==> src/rtl/alu_pkg.sv <==
`default_nettype none
// ============================================================================
// Module : alu_pkg
// Brief  : Op-code constants, FSM state type and op decode for alu_sliced.
//          Macro ALU_SLT_EN enables the set-less-than operation (op 111).
// Rev    : 1.0  initial release
// ============================================================================
package alu_pkg;

  localparam logic [2:0] c_op_and = 3'b000;
  localparam logic [2:0] c_op_or  = 3'b001;
  localparam logic [2:0] c_op_add = 3'b010;
  localparam logic [2:0] c_op_sub = 3'b110;
  localparam logic [2:0] c_op_slt = 3'b111;
  localparam logic [2:0] c_op_nor = 3'b100;

  typedef enum logic [1:0] {
    ST_IDLE = 2'd0,
    ST_BUSY = 2'd1,
    ST_DONE = 2'd2
  } state_t;

  // Folds unsupported codes onto ADD so the datapath only sees legal ops.
  function automatic logic [2:0] alu_decode(input logic [2:0] op);
    case (op)
      c_op_and, c_op_or, c_op_add, c_op_sub, c_op_nor: alu_decode = op;
`ifdef ALU_SLT_EN
      c_op_slt: alu_decode = c_op_slt;
`else
      c_op_slt: alu_decode = c_op_add;
`endif
      default:  alu_decode = c_op_add;
    endcase
  endfunction

endpackage
`default_nettype wire

==> src/rtl/alu_slice.sv <==
`default_nettype none
// ============================================================================
// Module : alu_slice
// Brief  : SLICE-bit combinational ALU datapath with carry in/out and the
//          carry into the slice MSB (for overflow detection).
// Rev    : 1.0  initial release
// ============================================================================
module alu_slice
  import alu_pkg::*;
#(
  parameter int SLICE = 4
) (
  input  logic [SLICE-1:0] a,
  input  logic [SLICE-1:0] b,
  input  logic             binvert,
  input  logic             carry_in,
  input  logic [2:0]       op,
  output logic [SLICE-1:0] result,
  output logic             carry_out,
  output logic             carry_msb
);

  logic [SLICE-1:0] w_b_eff;
  logic [SLICE:0]   w_sum;

  assign w_b_eff   = binvert ? ~b : b;
  assign w_sum     = {1'b0, a} + {1'b0, w_b_eff} + {{SLICE{1'b0}}, carry_in};
  assign carry_out = w_sum[SLICE];
  // Sum bit = a ^ b ^ carry-in, so the carry into the MSB falls out by XOR.
  assign carry_msb = w_sum[SLICE-1] ^ a[SLICE-1] ^ w_b_eff[SLICE-1];

  always_comb begin
    case (op)
      c_op_and: result = a & b;
      c_op_or:  result = a | b;
      c_op_nor: result = ~(a | b);
      default:  result = w_sum[SLICE-1:0];
    endcase
  end

endmodule
`default_nettype wire

==> src/rtl/alu_sliced.sv <==
`default_nettype none
// ============================================================================
// Module : alu_sliced
// Brief  : Bit-serial-by-slice ALU: WIDTH/SLICE cycles per operation with a
//          valid/ready handshake. Macro ALU_SLT_EN enables op 111 (SLT).
// Rev    : 1.0  initial release
// ============================================================================
module alu_sliced
  import alu_pkg::*;
#(
  parameter int WIDTH = 32,
  parameter int SLICE = 4
) (
  input  logic             clk,
  input  logic             rst_n,
  input  logic             in_valid,
  output logic             in_ready,
  input  logic [WIDTH-1:0] a,
  input  logic [WIDTH-1:0] b,
  input  logic [2:0]       op,
  output logic             out_valid,
  input  logic             out_ready,
  output logic [WIDTH-1:0] result,
  output logic             carry_out,
  output logic             overflow,
  output logic             zero
);

  localparam int NSL = WIDTH / SLICE;
  localparam int CW  = (NSL > 1) ? $clog2(NSL) : 1;

  state_t           r_state;
  logic [WIDTH-1:0] r_a, r_b, r_res;
  logic [2:0]       r_op;
  logic             r_carry;
  logic [CW-1:0]    r_cnt;
  logic             r_out_valid, r_carry_out, r_overflow, r_zero;

  int               w_base;
  logic [SLICE-1:0] w_sl_res;
  logic             w_cout, w_cmsb, w_last, w_arith;
  logic [WIDTH-1:0] w_res_full;

  assign w_base  = int'(r_cnt) * SLICE;
  assign w_last  = (r_cnt == CW'(NSL - 1));
  assign w_arith = !((r_op == c_op_and) || (r_op == c_op_or) || (r_op == c_op_nor));

  alu_slice #(.SLICE(SLICE)) u_slice (
    .a         (r_a[w_base +: SLICE]),
    .b         (r_b[w_base +: SLICE]),
    .binvert   (r_op[2]),
    .carry_in  (r_carry),
    .op        (r_op),
    .result    (w_sl_res),
    .carry_out (w_cout),
    .carry_msb (w_cmsb)
  );

  always_comb begin
    w_res_full = r_res;
    w_res_full[w_base +: SLICE] = w_sl_res;
`ifdef ALU_SLT_EN
    // Signed less-than: sign of (a-b) corrected by overflow, on the MSB slice.
    if (w_last && (r_op == c_op_slt))
      w_res_full = {{(WIDTH-1){1'b0}}, w_sl_res[SLICE-1] ^ w_cmsb ^ w_cout};
`endif
  end

  always_ff @(posedge clk) begin
    if (!rst_n) begin
      r_state     <= ST_IDLE;
      r_a         <= '0;
      r_b         <= '0;
      r_op        <= c_op_add;
      r_res       <= '0;
      r_carry     <= 1'b0;
      r_cnt       <= '0;
      r_out_valid <= 1'b0;
      r_carry_out <= 1'b0;
      r_overflow  <= 1'b0;
      r_zero      <= 1'b0;
    end else begin
      case (r_state)
        ST_IDLE: begin
          if (in_valid) begin
            r_a     <= a;
            r_b     <= b;
            r_op    <= alu_decode(op);
            r_carry <= alu_decode(op) == c_op_sub || alu_decode(op) == c_op_slt;
            r_cnt   <= '0;
            r_state <= ST_BUSY;
          end
        end
        ST_BUSY: begin
          r_res   <= w_res_full;
          r_carry <= w_cout;
          if (w_last) begin
            r_cnt       <= '0;
            r_carry_out <= w_arith & w_cout;
            r_overflow  <= w_arith & (w_cmsb ^ w_cout);
            r_zero      <= (w_res_full == '0);
            r_out_valid <= 1'b1;
            r_state     <= ST_DONE;
          end else begin
            r_cnt <= r_cnt + 1'b1;
          end
        end
        ST_DONE: begin
          if (out_ready) begin
            r_out_valid <= 1'b0;
            r_state     <= ST_IDLE;
          end
        end
        default: r_state <= ST_IDLE;
      endcase
    end
  end

  assign in_ready  = (r_state == ST_IDLE);
  assign out_valid = r_out_valid;
  assign result    = r_res;
  assign carry_out = r_carry_out;
  assign overflow  = r_overflow;
  assign zero      = r_zero;

endmodule
`default_nettype wire

==> config.mk <==
export PLATFORM = ihp-sg13g2
export DESIGN_NAME = alu_sliced
export DESIGN_NICKNAME = d
export VERILOG_FILES = /design/src/rtl/alu_pkg.sv /design/src/rtl/alu_slice.sv /design/src/rtl/alu_sliced.sv
export SDC_FILE = /design/constraint.sdc
export NUM_CORES = 1
export LEC_CHECK = 0
export ABC_AREA = 1
export BUFFER_PORTS_ARGS = -buffer_cell sg13g2_buf_2
export CORE_MARGIN = 22
export CORE_UTILIZATION = 33
export CTS_CLUSTER_DIAMETER = 80
export CTS_CLUSTER_SIZE = 5
export DETAILED_ROUTE_END_ITERATION = 10
export PLACE_DENSITY = 0.59
export SYNTH_ARGS = -nofsm -noshare
export SYNTH_HDL_FRONTEND = slang
export SYNTH_SLANG_ARGS = --single-unit
==> constraint.sdc <==
create_clock -name clk -period 4.83 [get_ports clk]
set_input_delay 0.483 -clock clk [delete_from_list [all_inputs] [get_ports clk]]
set_output_delay 0.483 -clock clk [all_outputs]
set_load 0.05 [all_outputs]
==> metrics.md, run 1 <==
| Metric | Value |
|---|---|
| Worst R2R Setup Slack | `around 2.4 ns` |
| Antenna violations before repair | `0` |
| DP Wirelength | `20510 um` |
| CTS Buf Count | `17` |
| Top_reg_cell synth | `dfrbpq_1` |
| Synth warnings | `1` |
| Top cells by area, synth | `dfrbpq_1, a21oi_1, o21ai_1` |
| Total wire length | `24820 um` |
| Share of cells above drive strength 1 | `17.13%` |
| Worst-Margin Slew | `0.5039 ns` |
| Final clock skew | `~0.0080 ns` |
| Vias/cell | `5.361` |
| Max_cap viols | `0` |
| Nature of the critical path startpoint | `flop` |
| R2R depth | `16` |
| VDD IR max | `2.685 mV` |
| Clk sink count | `109` |
| Hold_sp | `r_a[8]` |
| Failing checks | `max-fanout violations` |
| Avg Cell Area, Syn | `around 14 um^2` |
| Top cell type by total area after synthesis | `dfrbpq_1` |
| Die W | `226.3 um` |
| Setup TNS | `0 ns` |
| Routed wl Metal4 | `397 um` |
| First-pass GRT wire length | `37930 um` |
| Metal3 wire length | `10940 um` |
| Pwr/cell area | `179.6 mW/mm^2` |
| Yosys reg bits | `109` |
| Hold Crit Depth | `2` |
| Routed Antenna Nets | `0` |
| Final setup violation count | `0` |
| Min Tclk post-route | `2.454 ns` |
| DRC viols | `0` |
| Crit Path Class | `reg2reg` |
| Gpl congestion | `0.5167` |
| Period utilization | `50.80%` |
| RR Startpoint | `r_cnt[1]` |
| CP Max Fanout | `8` |
| Vias in the first global route | `around 5700` |
| CTS Hold Buffers Added | `0` |
| Die area | `0.05122 mm^2` |
| Clk buf depth | `2` |
| Drt wl/cell | `24.58 um` |
| Netlist Area Pre-Place | `0.01097 mm^2` |
| DR vias | `5415` |
| Initial Util | `33.23%` |
| Final Non-Filler Cells | `1010` |
| Well-tap cell count | `0` |
| Count of pins over their slew limit | `0` |
| Hold Path End | `r_a[8]` |
| Io pins | `~110` |
| Worst Path Required | `5.01 ns` |
| Core Footprint | `0.03301 mm^2` |
| Nets | `1080` |
| Hold crit path type | `reg2reg` |
| Placed insts | `990` |
| Post-CTS sizing | `0` |
| Slew margin rel. | `79.90%` |
| CTS tree | `built` |
| Max-fanout violation count | `1` |
| Post-CTS setup buffers | `0` |
| Crit path DAT | `2.64 ns` |
| Root Buffer | `buf_8` |
| Die H | `226.3 um` |
| Largest net degree at the start of global routing | `17` |
| Crit path launch | `r_cnt[1]` |
| Initial drt markers | `238` |
| Total grt overflow | `0` |
| GR Util All Layers | `6.605%` |
| # port buffers | `107` |
| Status | `finished, violations left` |
| RSZ-0062 raised after global routing | `no` |
| Wl on Metal2 | `~13000 um` |
| Clock Latency Late Sink | `0.31 ns` |
| Clk slew on worst S/H paths | `0.03 ns` |
| Top-area cell type share of the netlist area | `48.68%` |
| Layout Area Growth over Synthesis | `21.91%` |
| CP Capture Type | `flop` |
| First-pass DRT Iterations | `4` |
| Syn Inst Count | `770` |
| Sequential-to-total area share from yosys stat | `48.68%` |
| LEAKAGE | `1277 nW` |
| R2R Path End | `zero` |
| Final hold violations | `0` |
| Placement row count | `48` |
| H-tree depth | `4` |
| Maximum clock rate | `approximately 400 MHz` |
| Synth cell types | `29` |
| Antenna diodes | `0` |
worst max-delay path by stage:
stage | endpoint | slack [ns] | depth (start not counted)
2_1_floorplan | zero | 3.04 | 20
3_5_place_dp | zero | 2.39 | 16
3_3_place_gp | zero | 2.41 | 16
4_1_cts | zero | 2.37 | 16
5_1_grt | zero | 2.09 | 16
6_report | zero | 2.38 | 16
critical path, cell delays in order, from the launching register on:
cell and delay [ns]:
dfrbpq_1 0.28, inv_2 0.07, nor2_2 0.13, buf_1 0.22
nand2_1 0.09, o21ai_1 0.05, nor3_1 0.05, a21oi_1 0.16
nor2_1 0.08, a221oi_1 0.44, nand2_2 0.27, a21oi_2 0.12
nor2b_2 0.14, nand2_2 0.06, nor2_2 0.05, nand3_1 0.07
nand2_1 0.04
cell usage after synthesis (2+ instances only):
| master | n |
|---|---|
| a21o_1 | 2 |
| a21oi_1 | 114 |
| a21oi_2 | 8 |
| a221oi_1 | 4 |
| a22oi_1 | 17 |
| buf_1 | 35 |
| buf_2 | 2 |
| buf_4 | 4 |
| buf_8 | 5 |
| dfrbpq_1 | 109 |
| inv_1 | 106 |
| inv_2 | 4 |
| inv_4 | 2 |
| nand2_1 | 90 |
| nand2_2 | 23 |
| nand2b_1 | 13 |
| nand2b_2 | 2 |
| nand3_1 | 42 |
| nand3b_1 | 2 |
| nor2_1 | 43 |
| nor2_2 | 8 |
| nor2b_1 | 14 |
| nor2b_2 | 2 |
| nor3_1 | 7 |
| o21ai_1 | 107 |
| xnor2_1 | 2 |
final cells by class:
cell class | instances | area [um^2]
multi-input cells | 501 | 4502
tie cells | 109 | 791.1
inverters | 112 | 627.8
flip-flops and latches | 109 | 5340
clock inverters | 3 | 16.33
fillers | 2158 | 19630
repair buffers | 159 | 1348
clock buffers | 17 | 749.3
stage by stage:
| stage | hold WS, ns | total power (W) | setup slack (ns) | utilization, % | instance area (um^2) |
|---|---|---|---|---|---|
| after global placement | 0.2820 | 0.001653 | 2.408 | 38.20 | 12610 |
| after detailed placement | 0.2817 | 0.001655 | 2.391 | 38.20 | 12610 |
| after CTS | 0.2905 | 0.002422 | 2.374 | 40.52 | 13370 |
| after floorplan | 0.2659 | 0.001560 | 3.040 | - | 11750 |
| after global routing | 0.3088 | 0.002493 | 2.092 | 40.52 | 13370 |
| final | 0.2885 | 0.002402 | 2.376 | 40.52 | 13370 |
power breakdown:
part	internal, W	switching, W
registers	0.00130	0.0000285
logic	0.000102	0.000211
clock network	0.000498	0.000259
per-layer routing:
metal / part of all wire (%) / global-route usage, %
Metal3: 44 / 10.57
Metal5: 0.020 / 0
Metal2: 54 / 16.49
Metal4: 1.6 / 0
cells by family after synthesis:
family | Yosys count | synth area share [%]
AOI/OAI and AO/OA | 252 | 21.78
xor gates and xnor gates | 2 | 0.2647
buffers and inverters | 159 | 10.22
DFF | 109 | 48.68
other | 1 | 0.06616
and+or+nand+nor | 247 | 18.99
state kept, by name, summed over array words and instances (netlist names):
signal / cells
r_b: 32
zero: 1
r_a: 32
result: 32
r_carry: 1
r_op: 3
out_valid: 1
carry_out: 1
r_cnt: 3
overflow: 1
r_state: 2
layout by cell type, fill, tap and decap left out, drive strengths merged:
cell,count
nand3,42
a21o,2
dfrbpq,109
nand2,113
xnor2,2
nor2b,16
nor2,51
o21ai,107
a21oi,122
nand3b,2
a221oi,4
a22oi,17
nand4,1
nor3,7
tiehi,109
inv,115
nand2b,15
buf,176
Note: power is estimated with default switching activity, not from simulation.
==> run 2, diff against run 1 <==
PLACE_DENSITY = 0.61   (was 0.59)
clock period = 1.99 ns   (was 4.83 ns; I/O delays follow)
==> run 2 against run 1 <==
Compared with the run above:
- the flow finishes with violations (max-fanout violations, negative setup slack)
- clock-buffer cell count did not move
- combinational power grew to 2.9 times the previous value
- utilization up 2.7 points
- clock skew rose by 0.0027 ns
- first-iteration DRC count increased by 13%
- critical path depth grew 5
- final area grew 6.6%
- final cell count increased by 8.0%
- hold slack worse by 0.19 ns
- global-route usage increased by 0.16 points
- sequential share of layout area shrank 2.4 points
- largest cell class unchanged
- highest routed layer is now Metal4
==> metrics.md, run 2 (synthesis results as in run 1) <==
| Metric | Value |
|---|---|
| Cell family with most CP delay | `simple AND/OR/NAND/NOR gates` |
| Pwr/cell area | `around 420 mW/mm^2` |
| LEAKAGE | `1231 nW` |
| Clk slew on worst S/H paths | `0.03 ns` |
| Routed Antenna Nets | `0` |
| Crit path DAT | `2.21 ns` |
| Gpl congestion | `0.5194` |
| Placed insts | `1048` |
| Drt wl/cell | `23.59 um` |
| Util after Layout | `43.18%` |
| Total Power | `0.005998 W` |
| Min Tclk post-route | `2.030 ns` |
| DP Wirelength | `20690 um` |
| Antenna violations before repair | `0` |
| Io pins | `around 110` |
| Hold crit path type | `in2reg` |
| Initial Util | `33.23%` |
| Smallest hold slack | `0.1004 ns` |
| Crit-path slowest cell | `dfrbpq_2` |
| Final clock skew | `0.01065 ns` |
| WP buf/inv | `3` |
| Final setup violation count | `1` |
| Total wire length | `25730 um` |
| Nets | `1161` |
| CTS Buf Count | `17` |
| # port buffers | `107` |
| CP Capture Type | `flop` |
| Antenna diodes | `0` |
| Vias in the first global route | `6075` |
| Die H | `approximately 230 um` |
| Worst path max stage delay | `about 0.23 ns` |
| CTS tree | `built` |
| H-tree depth | `4` |
| Total grt overflow | `0` |
| Period utilization | `102.0%` |
| Placement row count | `48` |
| Most frequent cells in the layout | `buf_2, buf_1, tiehi` |
| Die W | `between 200 and 250 um` |
| Largest net degree at the start of global routing | `17` |
| Status | `finished, violations left` |
| Initial drt markers | `268` |
| Setup TNS | `-0.03954 ns` |
| Worst Path Required | `between 2 and 2.5 ns` |
| Max_cap viols | `0` |
| CP Max Fanout | `6` |
| VDD IR max | `~8.3 mV` |
| DR vias | `5775` |
| # fillers | `between 2000 and 2500` |
| Clock Latency Late Sink | `0.30 ns` |
| GR Util All Layers | `roughly 6.8%` |
| Crit Path Class | `reg2reg` |
| Worst-Margin Slew | `approximately 0.37 ns` |
| Slew margin rel. | `85.31%` |
| Root Buffer | `buf_8` |
| Layout Area Growth over Synthesis | `29.92%` |
| Failing checks | `max-fanout violations, negative setup slack` |
| CP most frequent cell | `nand2_2` |
| RSZ-0062 raised after global routing | `yes` |
| DRC viols | `0` |
| Worst setup margin | `-0.03954 ns` |
| Maximum clock rate | `492.7 MHz` |
| Final Non-Filler Cells | `1091` |
| Final hold violations | `0` |
| Well-tap cell count | `0` |
| First-pass DRT Iterations | `6` |
| Crit path launch | `r_cnt[0]` |
| Max-fanout violation count | `1` |
| RR Startpoint | `r_cnt[0]` |
| Clk buf depth | `2` |
| Hold_sp | `b[22]` |
| Nature of the critical path startpoint | `flop` |
| Vias/cell | `between 5 and 6` |
| Commonest non-fill, non-tap cell in the layout | `buf_2` |
| Share of cells above drive strength 1 | `21.36%` |
| Count of pins over their slew limit | `0` |
| Die area | `0.05122 mm^2` |
| CP cell instances | `inv_2, nor2_2, buf_2, a21oi_1, nand2_2, nand2_2, nand2_2, nand2_2, nor2_2, a21oi_2, o21ai_1, nand2_2, nand2_2, nand2_2, nand3_1, buf_4, nand2_2, a21oi_2, nor2b_2, nand3_1, nand2_1` |
| Clk sink count | `between 100 and 150` |
| First-pass GRT wire length | `39410 um` |
| Core Footprint | `~0.033 mm^2` |
## run 2: what timing repair did
item,in CTS,in global routing
gates cloned,0,0
setup endpoints to repair,2,10
pin swaps,6,17
setup buffers,6,22
hold buffers,0,0
resized for setup,8,37
## run 2: final timing paths
check | end | slack (ns) | depth (start not counted)
worst max-delay path | zero | -0.04 | 21
worst min-delay path | r_b[22] | 0.10 | 3
worst max register to register | zero | -0.04 | 21
worst min register to register | result[29] | 0.29 | 2
## run 2: area by class of cell
class / count / area (um^2) / share of cell area, %
clock buffers: 17 / 749.3 / 5.258
clock inverters: 3 / 16.33 / 0.1146
inverters: 112 / 631.4 / 4.430
multi-input cells: 501 / 4647 / 32.60
flip-flops and latches: 109 / 5343 / 37.49
tie cells: 109 / 791.1 / 5.551
repair buffers: 240 / 2074 / 14.55
## run 2: per-layer routing
metal	up-vias	global-route usage, %	wire length [um]
Metal3	84	11.25	11590
Metal1	3150	-	-
Metal5	-	0	0
Metal4	0	0.1296	465
Metal2	2541	16.19	13670
## run 2: through the flow
step	setup WS [ns]	cell area (um^2)
after floorplan	0.2002	11750
after global placement	-0.1219	13120
after detailed placement	-0.1223	13120
after CTS	0.003570	13960
after global routing	-0.1649	14250
final	-0.03954	14250
## run 2: tightest hold or removal path, delay by kind of cell
family / cells / cell delay, ns
AO/OA/AOI/OAI: 2 / 0.11
buffers and inverters: 1 / 0.06
## run 2: power by group
part	internal, W	switching (W)
combinational	0.000352	0.000571
clock	0.00121	0.000642
sequential	0.00316	0.0000646
total	0.00472	0.00128
==> run 3, diff against run 2 <==
--- a/config.mk
+++ b/config.mk
@@ -10,3 +10,3 @@
 export CORE_MARGIN = 22
-export CORE_UTILIZATION = 33
+export CORE_UTILIZATION = 30
 export CTS_CLUSTER_DIAMETER = 80
@@ -14,3 +14,3 @@
 export DETAILED_ROUTE_END_ITERATION = 10
-export PLACE_DENSITY = 0.61
+export PLACE_DENSITY = 0.57
 export SYNTH_ARGS = -nofsm -noshare
--- a/constraint.sdc
+++ b/constraint.sdc
@@ -3,2 +3,2 @@
 set_output_delay 0.199 -clock clk [all_outputs]
-set_load 0.05 [all_outputs]
+set_load 0.1 [all_outputs]
==> run 3 against run 2 <==
Compared with the run above:
- the flow still finishes with violations (max-fanout violations, negative setup slack)
- largest power group unchanged
- final cell count rose by 1.4%
- largest cell class unchanged
- critical path type unchanged
- global-route usage fell by 0.26 points
- clock-buffer cell count did not move
- clock power barely moved
- via count rose by 0.66%
- routed wire length rose by 3.4%
- combinational power rose by 13%
- critical path depth fell by 1
- fmax fell by 1.2%
- highest routed layer is now Metal5
==> metrics.md, run 3 (synthesis results as in run 1) <==
| Metric | Value |
|---|---|
| Vias/cell | `5.256` |
| CTS Buf Count | `17` |
| # fillers | `approximately 2400` |
| Total wire length | `26600 um` |
| Slew margin rel. | `83.35%` |
| LEAKAGE | `1410 nW` |
| Layout Area Growth over Synthesis | `31.08%` |
| Pre-CTS WS | `-0.1504 ns` |
| DR vias | `5813` |
| Share of cells above drive strength 1 | `approximately a fifth` |
| GR Util All Layers | `6.504%` |
| First-pass GRT wire length | `40890 um` |
| Maximum clock rate | `486.8 MHz` |
| Count of pins over their slew limit | `0` |
| # port buffers | `107` |
| Clk buf depth | `2` |
| Vias in the first global route | `about 6200` |
| Placement row count | `50` |
| Largest net degree at the start of global routing | `17` |
| Min Tclk post-route | `2.054 ns` |
| RR Startpoint | `r_cnt[0]` |
| Smallest hold slack | `between 0.1 and 0.15 ns` |
| Max_cap viols | `0` |
| Die H | `roughly 240 um` |
| CP Max Fanout | `6` |
| Most frequent cells in the layout | `buf_2, buf_1, tiehi` |
| Initial Util | `30.38%` |
| Routed Antenna Nets | `0` |
| Antenna diodes | `0` |
| Antenna violations before repair | `0` |
| Crit path DAT | `around 2.2 ns` |
| Clk sink count | `about 110` |
| Core Footprint | `0.03611 mm^2` |
| Commonest non-fill, non-tap cell in the layout | `buf_2` |
| Crit path launch | `r_cnt[0]` |
| Drt wl/cell | `24.05 um` |
| Nature of the critical path startpoint | `flop` |
| Status | `finished, violations left` |
| Worst setup margin | `-0.06409 ns` |
| Final clock skew | `about 0.0043 ns` |
| CTS tree | `built` |
| RSZ-0062 raised after global routing | `yes` |
| Final setup violation count | `1` |
| Hold crit path type | `in2reg` |
| Period utilization | `103.2%` |
| Root Buffer | `buf_8` |
| Max-fanout violation count | `1` |
| Final hold violations | `0` |
| Clk slew on worst S/H paths | `roughly 0.03 ns` |
| Worst Path Required | `2.17 ns` |
| Clock Latency Late Sink | `0.30 ns` |
| H-tree depth | `4` |
| DP Wirelength | `between 20000 and 25000 um` |
| First-pass DRT Iterations | `4` |
| Io pins | `108` |
| Well-tap cell count | `0` |
| Die area | `0.05533 mm^2` |
| Total grt overflow | `0` |
| Crit Path Class | `reg2reg` |
| Die W | `235.2 um` |
| Hold_sp | `a[26]` |
| DRC viols | `0` |
| CP Capture Type | `flop` |
| VDD IR max | `around 11 mV` |
| Nets | `1176` |
| Pwr/cell area | `424.7 mW/mm^2` |
| Failing checks | `max-fanout violations, negative setup slack` |
| Gpl congestion | `0.4998` |
| Util after Layout | `39.82%` |
| Total Power | `0.006107 W` |
| Worst-Margin Slew | `0.4174 ns` |
| Initial drt markers | `roughly 190` |
[run 3: final cells by class]
type,instances,area [um^2],area share [%]
Sequential cell,109,5343,37.16
Multi-Input combinational cell,501,4630,32.20
Timing Repair Buffer,255,2208,15.36
Tie cell,109,791.1,5.502
Clock buffer,17,749.3,5.211
Inverter,112,640.5,4.454
Clock inverter,3,16.33,0.1136
[run 3: worst max-delay path, stage by stage, from the launching register on]
cell and delay (ns):
dfrbpq_2 0.23, nor2_2 0.14, buf_1 0.11, nand2_1 0.04, nor2b_1 0.08, nand2_2 0.06
buf_1 0.07, nand3_1 0.08, nand3_1 0.06, a21oi_2 0.09, o21ai_1 0.14, nand2_2 0.09
nand3_1 0.12, nand2_2 0.15, nand2_2 0.06, nand2_2 0.07, nor2_1 0.08, nand3_1 0.11
nor2_2 0.07, nand3_1 0.07, nand2_1 0.04
[run 3: worst paths after layout]
check	cells past startpoint	slack (ns)	end
worst min-delay path	3	0.10	r_a[26]
worst max-delay path	20	-0.06	zero
worst max register to register	20	-0.06	zero
worst min register to register	2	0.29	result[30]
[run 3: per-stage QoR]
| step | setup TNS [ns] | instance area, um^2 | instances |
|---|---|---|---|
| 2_1_floorplan | 0 | 11750 | 878 |
| 3_3_place_gp | -0.1282 | 13160 | 1055 |
| 3_5_place_dp | -0.1504 | 13160 | 1055 |
| 4_1_cts | -0.02732 | 14100 | 1092 |
| 5_1_grt | -1.350 | 14380 | 1106 |
| 6_report | -0.06409 | 14380 | 1106 |
[run 3: where the power goes]
group / total, W / internal, W / switching, W
Sequential: 0.00323 / 0.00316 / 0.0000678
Clock: 0.00184 / 0.00121 / 0.000634
Combinational: 0.00104 / 0.000369 / 0.000667
[run 3: routing by layer]
layer	share of wire, %	track usage, %	wire, um	vias to the layer above
Metal2	55	16.16	14570	2571
Metal3	44	10.39	11630	59
Metal4	1.5	0.1038	397	2
Metal1	-	-	-	3181
Metal5	0.011	0	3	-
[run 3: repair_timing]
item / in CTS / in global routing
hold buffers: 0 / 0
setup buffers: 17 / 23
gates resized for setup: 10 / 42
endpoints found under the setup margin: 1 / 17
pin swaps: 17 / 23
